==> src/rtl/kv_srl_fifo_p.sv <==
// kv_srl_fifo_p: parametrised common-clock FIFO built on an inferred
// addressable shift register. It supports standard or first-word-fall-through
// read, an occupancy count, almost flags and sticky error flags.
module kv_srl_fifo_p #(
  parameter int unsigned WIDTH     = 8,
  parameter int unsigned DEPTH     = 32,
  parameter int unsigned FWFT      = 0,
  parameter int unsigned AF_THRESH = 28,
  parameter int unsigned AE_THRESH = 2,
  parameter int unsigned CW        = $clog2(DEPTH + 1)
) (
  input  logic             clk,
  input  logic             rst,
  input  logic [WIDTH-1:0] d,
  input  logic             wr_en,
  input  logic             rd_en,
  input  logic             err_clr,
  output logic [WIDTH-1:0] q,
  output logic             empty,
  output logic             full,
  output logic             almost_empty,
  output logic             almost_full,
  output logic [CW-1:0]    count,
  output logic             err_ovr,
  output logic             err_und
);

  // In FWFT mode the output register holds the head entry, so the chain needs one slot less.
  localparam int unsigned SD     = (FWFT != 0) ? DEPTH - 1 : DEPTH;
  localparam logic [CW-1:0] RD_OFS = (FWFT != 0) ? CW'(2) : CW'(1);

  logic [WIDTH-1:0] mem [SD];
  logic             wr_acc;
  logic             rd_acc;
  logic             shift_en;
  logic             load_d;
  logic             load_mem;
  logic [CW-1:0]    count_next;
  logic [CW-1:0]    rd_sel;
  logic [WIDTH-1:0] rd_data;

  // Request acceptance, next occupancy and output-stage steering.
  always_comb begin
    wr_acc     = wr_en & ~full;
    rd_acc     = rd_en & ~empty;
    count_next = count + CW'(wr_acc) - CW'(rd_acc);
    rd_sel     = count - RD_OFS;
    if (FWFT != 0) begin
      // The write bypasses the chain when the output stage is (or is becoming) free.
      load_d   = wr_acc & ((count == '0) | ((count == CW'(1)) & rd_acc));
      load_mem = rd_acc & (count >= CW'(2));
    end else begin
      load_d   = 1'b0;
      load_mem = rd_acc;
    end
    shift_en = wr_acc & ~load_d;
  end

  // Read-address mux; the oldest chain entry sits at the highest occupied index.
  always_comb begin
    rd_data = '0;
    for (int unsigned i = 0; i < SD; i++) begin
      if (rd_sel == CW'(i)) rd_data = mem[i];
    end
  end

  // Shift-register storage. It has no reset so it maps onto SRL cells; stale data is unreachable once count is 0.
  always_ff @(posedge clk) begin
    if (shift_en) begin
      mem[0] <= d;
      for (int unsigned i = 1; i < SD; i++) mem[i] <= mem[i-1];
    end
  end

  // Occupancy, status flags, sticky errors and output register.
  always_ff @(posedge clk) begin
    if (rst) begin
      count        <= '0;
      empty        <= 1'b1;
      full         <= 1'b0;
      almost_empty <= 1'b1;
      almost_full  <= 1'b0;
      err_ovr      <= 1'b0;
      err_und      <= 1'b0;
      q            <= '0;
    end else begin
      count        <= count_next;
      empty        <= (count_next == '0);
      full         <= (count_next == CW'(DEPTH));
      almost_empty <= (count_next <= CW'(AE_THRESH));
      almost_full  <= (count_next >= CW'(AF_THRESH));
      err_ovr      <= (wr_en & full)  | (err_ovr & ~err_clr);
      err_und      <= (rd_en & empty) | (err_und & ~err_clr);
      if (load_d)        q <= d;
      else if (load_mem) q <= rd_data;
    end
  end

endmodule

==> config.mk <==
export PLATFORM = ihp-sg13g2
export DESIGN_NAME = kv_srl_fifo_p
export DESIGN_NICKNAME = d
export VERILOG_FILES = /design/src/rtl/kv_srl_fifo_p.sv
export SDC_FILE = /design/constraint.sdc
export NUM_CORES = 1
export LEC_CHECK = 0
export BUFFER_PORTS_ARGS = -buffer_cell sg13g2_buf_2
export CORE_MARGIN = 25
export CORE_UTILIZATION = 65
export DETAILED_ROUTE_END_ITERATION = 12
export PLACE_DENSITY = 0.87
export SYNTH_ARGS = -nofsm -noshare
export SYNTH_HDL_FRONTEND = slang
export SYNTH_SLANG_ARGS = --single-unit
==> constraint.sdc <==
create_clock -name clk -period 2.2 [get_ports clk]
set_input_delay 0.11 -clock clk [delete_from_list [all_inputs] [get_ports clk]]
set_output_delay 0.11 -clock clk [all_outputs]
set_load 0.03 [all_outputs]
==> results.txt <==
----------------------------------------------------
[Timing]
  RSZ-0062 raised after global routing ... false
  Worst slew margin relative to its limit ... 0.772
  Min cycle time layout ... 1.94 ns
  Final max-slew violation count ... 0
  Minimum hold slack ... 0.0291 ns
  Part of the cycle the worst path needs ... 0.882
  Number of hold-slack violations in the final timing report ... 0
  Pins over their fanout limit ... 0
  Worst-Margin Slew ... 0.571 ns
  Setup violators final ... 0
  Sum of negative setup slack ... 0 ns
  F_max ... 516 MHz
  Setup slack of the critical path after layout ... 0.261 ns
  Setup Skew ... 0.00907 ns

[Worst setup path]
  Worst path bufs/invs ... 2
  Slowest library cell on the worst path ... sg13g2_nor3_2
  Cell count of the worst reg-to-reg path ... 8
  Critical R2R Capture ... q[3]
  Start-to-end type of the worst setup path ... register to register
  Required time reported for the critical path endpoint ... 2.37 ns
  Worst path max stage delay ... 0.51 ns
  Crit Path Max Fanout ... 8
  Endpoint arrival time on the critical path ... 2.11 ns
  Critical-path cell list ... buf_1 -> nand2_1 -> buf_1 -> nor3_2 -> a22oi_1 -> nand2_1 -> nor3_1 -> a21oi_1
  Largest delay contributor family on the critical path ... simple AND/OR/NAND/NOR gates
  Worst R2R Start ... count[1]
  Reg-to-reg slack, setup ... 0.26 ns
  Crit. End Element ... register
  Critical path launch point type ... register

[Logic synthesis]
  Warnings, synthesis ... 1
  Dominant cell by count in the synthesized netlist ... sg13g2_dfrbpq_1
  Main combinational cell family by area after synthesis ... multiplexers
  Post-synthesis sequential element count ... 276
  Mapped Cells ... 929
  Number of distinct library cells after synthesis ... 34
  Xor-xnor portion of the synthesized cell area ... 0.00453
  Proportion of netlist area held by the largest area contributor ... 0.603
  Most instantiated cells after synthesis ... sg13g2_dfrbpq_1 (276), sg13g2_mux2_1 (268), sg13g2_a22oi_1 (114), sg13g2_nor3_2 (29), sg13g2_buf_1 (26)
  Simple logic cell fraction of the synthesized area ... 0.0765
  Most used DFF post-synth ... sg13g2_dfrbpq_1
  Summed instance area of the synthesized netlist ... 0.0224 sq mm
  Compound-Gate Fraction of Synth Area ... 0.0707
  Multiplexer share of the synthesized area ... 0.217
  Seq/Total Area, Yosys ... 0.603
  Largest cells by area after synthesis ... sg13g2_dfrbpq_1 (60%), sg13g2_mux2_1 (22%), sg13g2_a22oi_1 (5.5%)
  Cell taking the most area after synthesis ... sg13g2_dfrbpq_1
  Syn avg cell area ... 24.1 sq um

[Power]
  Areal power density over the cells ... 646 mW/mm^2
  Leakage power total ... 633 nW
  Maximum VDD drop ... 10.4 mV

[Floorplan]
  I/O Pins ... 33
  DIE AREA ... 0.0556 sq mm
  Core area ... 0.0336 sq mm
  Width of the die ... 236 um
  Initial cell density of the core ... 0.667
  Floorplan die height ... 236 um
  Number of well taps ... 0
  Floorplan row count ... 48

[GRT]
  Via count of the first global-routing pass ... 8,971
  Pin count of the biggest net entering global routing ... 9
  First-pass GRT wire length ... 69,900 um
  Number of antenna violations at the first check in global routing ... 0
  Aggregate global routing overflow ... 0
  Total global routing track utilization ... 0.112

[Clock tree]
  Inserted Clock Buffers ... 44
  CTS tree ... done
  Number of clock sinks seen by CTS ... 276
  Total number of H-tree levels ... 3
  Clock transition at the registers of the reported paths ... 0.03 ns
  Number of resized instances in the post-cts repair step ... 0
  Post-CTS Setup Repair Bufs ... 0
  Buffer type at the clock tree root ... sg13g2_buf_8
  Skew-Pair Late Insertion Delay ... 0.31 ns
  CTS max path bufs ... 3
  Number of hold buffers added after CTS ... 10

[Layout]
  Antenna Cells ... 0
  Synthesis-to-layout area growth ... 19.9%
  Final std cell area, no fill ... 0.0269 sq mm
  Layout net count ... 1,325
  Layout cell share with drive strength beyond 1 ... 0.0897
  Finished Core Util ... 0.800

[Detailed routing]
  Vias post-DR ... 8,822
  Average wire per standard cell ... 35.7 um
  Detailed-routing iteration count for the pre-antenna-repair pass ... 5
  Vias per cell ... 6.70
  Initial detailed-routing violation count ... 802
  DRC violations left ... 0
  Antenna-violating nets left ... 0
  WL final ... 46,900 um

[Worst hold path]
  Instance count along the most critical hold path ... 3
  Startpoint of the worst hold path ... wr_en
  Worst min-delay path category ... primary input to register
  Hold-critical path endpoint ... err_ovr

[Placement]
  Count of input and output buffers ... 32
  Placer congestion estimate ... 0.508
  Total placed instance area ... 0.0247 sq mm
  Detailed-placement wirelength estimate ... 33,400 um
  Placement-stage worst setup slack ... 0.396 ns

[Flow run]
  Number of maximum-capacitance constraint violations ... 0

[Status]
  Status ... finished, final reports clean

----------------------------------------------------
-- cells by family after synthesis --
group,after synthesis
flops,276
xor+xnor,7
other cells,1
buf+inv,63
simple gates,164
compound gates,150
mux,268
-- worst register-to-register path, stage delays in order, from the launching register on --
cell	delay, ns
sg13g2_dfrbpq_1	0.26
sg13g2_buf_1	0.22
sg13g2_nand2_1	0.15
sg13g2_buf_1	0.23
sg13g2_nor3_2	0.51
sg13g2_a22oi_1	0.19
sg13g2_nand2_1	0.09
sg13g2_nor3_1	0.06
sg13g2_a21oi_1	0.09
-- per-layer routing --
metal	GRT usage	wire length (um)	vias to the layer above
Metal2	0.272	22700	4033
Metal3	0.171	19900	537
Metal1	-	-	4204
Metal5	0.00119	429	-
Metal4	0.0162	3960	48
-- layout make-up --
| type | instances | area [sq um] |
|---|---|---|
| sequential | 276 | 13500 |
| multi-input combinational | 589 | 8270 |
| fill | 1152 | 6730 |
| clock buffer | 49 | 2030 |
| tie | 276 | 2000 |
| timing repair buffer | 119 | 1030 |
| inverter | 6 | 32.7 |
| clock inverter | 1 | 10.9 |
-- metrics by stage --
stage	cells	total power [W]
floorplan	1204	0.0120
global placement	1256	0.0128
detailed placement	1256	0.0129
CTS	1316	0.0173
global route	1316	0.0179
finish	1316	0.0174
-- worst max-delay path by stage --
stage | start | end | slack (ns) | depth (start not counted)
after floorplan | count[1] | q[1] | 0.89 | 8
after global placement | count[1] | q[6] | 0.43 | 8
after detailed placement | count[1] | q[3] | 0.40 | 8
after CTS | count[1] | q[6] | 0.36 | 8
after global routing | count[1] | q[3] | 0.18 | 8
final | count[1] | q[3] | 0.26 | 8
-- sequential cells by signal, indices dropped and copies added (netlist names) --
signal	flops
mem	256
q	8
count	6
almost_empty	1
almost_full	1
empty	1
err_ovr	1
err_und	1
full	1
-- power by group --
group          internal, W  total, W  switching (W)
combinational      0.00131   0.00224       0.000929
clock              0.00293   0.00440        0.00147
sequential         0.00950    0.0107        0.00122
total               0.0137    0.0174        0.00362
-- cell usage in the layout, fill, tap and decap left out, types with 9 or more instances in the layout --
| cell type | Yosys | routed |
|---|---|---|
| sg13g2_dlygate4sd3_1 | 0 | 10 |
| sg13g2_a22oi_1 | 114 | 114 |
| sg13g2_buf_8 | 4 | 9 |
| sg13g2_nor3_2 | 29 | 29 |
| sg13g2_nand2b_1 | 10 | 10 |
| sg13g2_buf_16 | 1 | 40 |
| sg13g2_mux2_1 | 268 | 268 |
| sg13g2_nand3_1 | 14 | 14 |
| sg13g2_dfrbpq_1 | 276 | 276 |
| sg13g2_buf_1 | 26 | 73 |
| sg13g2_o21ai_1 | 13 | 13 |
| sg13g2_a21oi_1 | 18 | 18 |
| sg13g2_nand4_1 | 25 | 25 |
| sg13g2_nand2_1 | 23 | 23 |
| sg13g2_tiehi | 1 | 276 |
| sg13g2_nor2_1 | 20 | 20 |
| sg13g2_buf_2 | 20 | 35 |
| sg13g2_nor3_1 | 15 | 15 |
(Power assumes the default switching activity.)
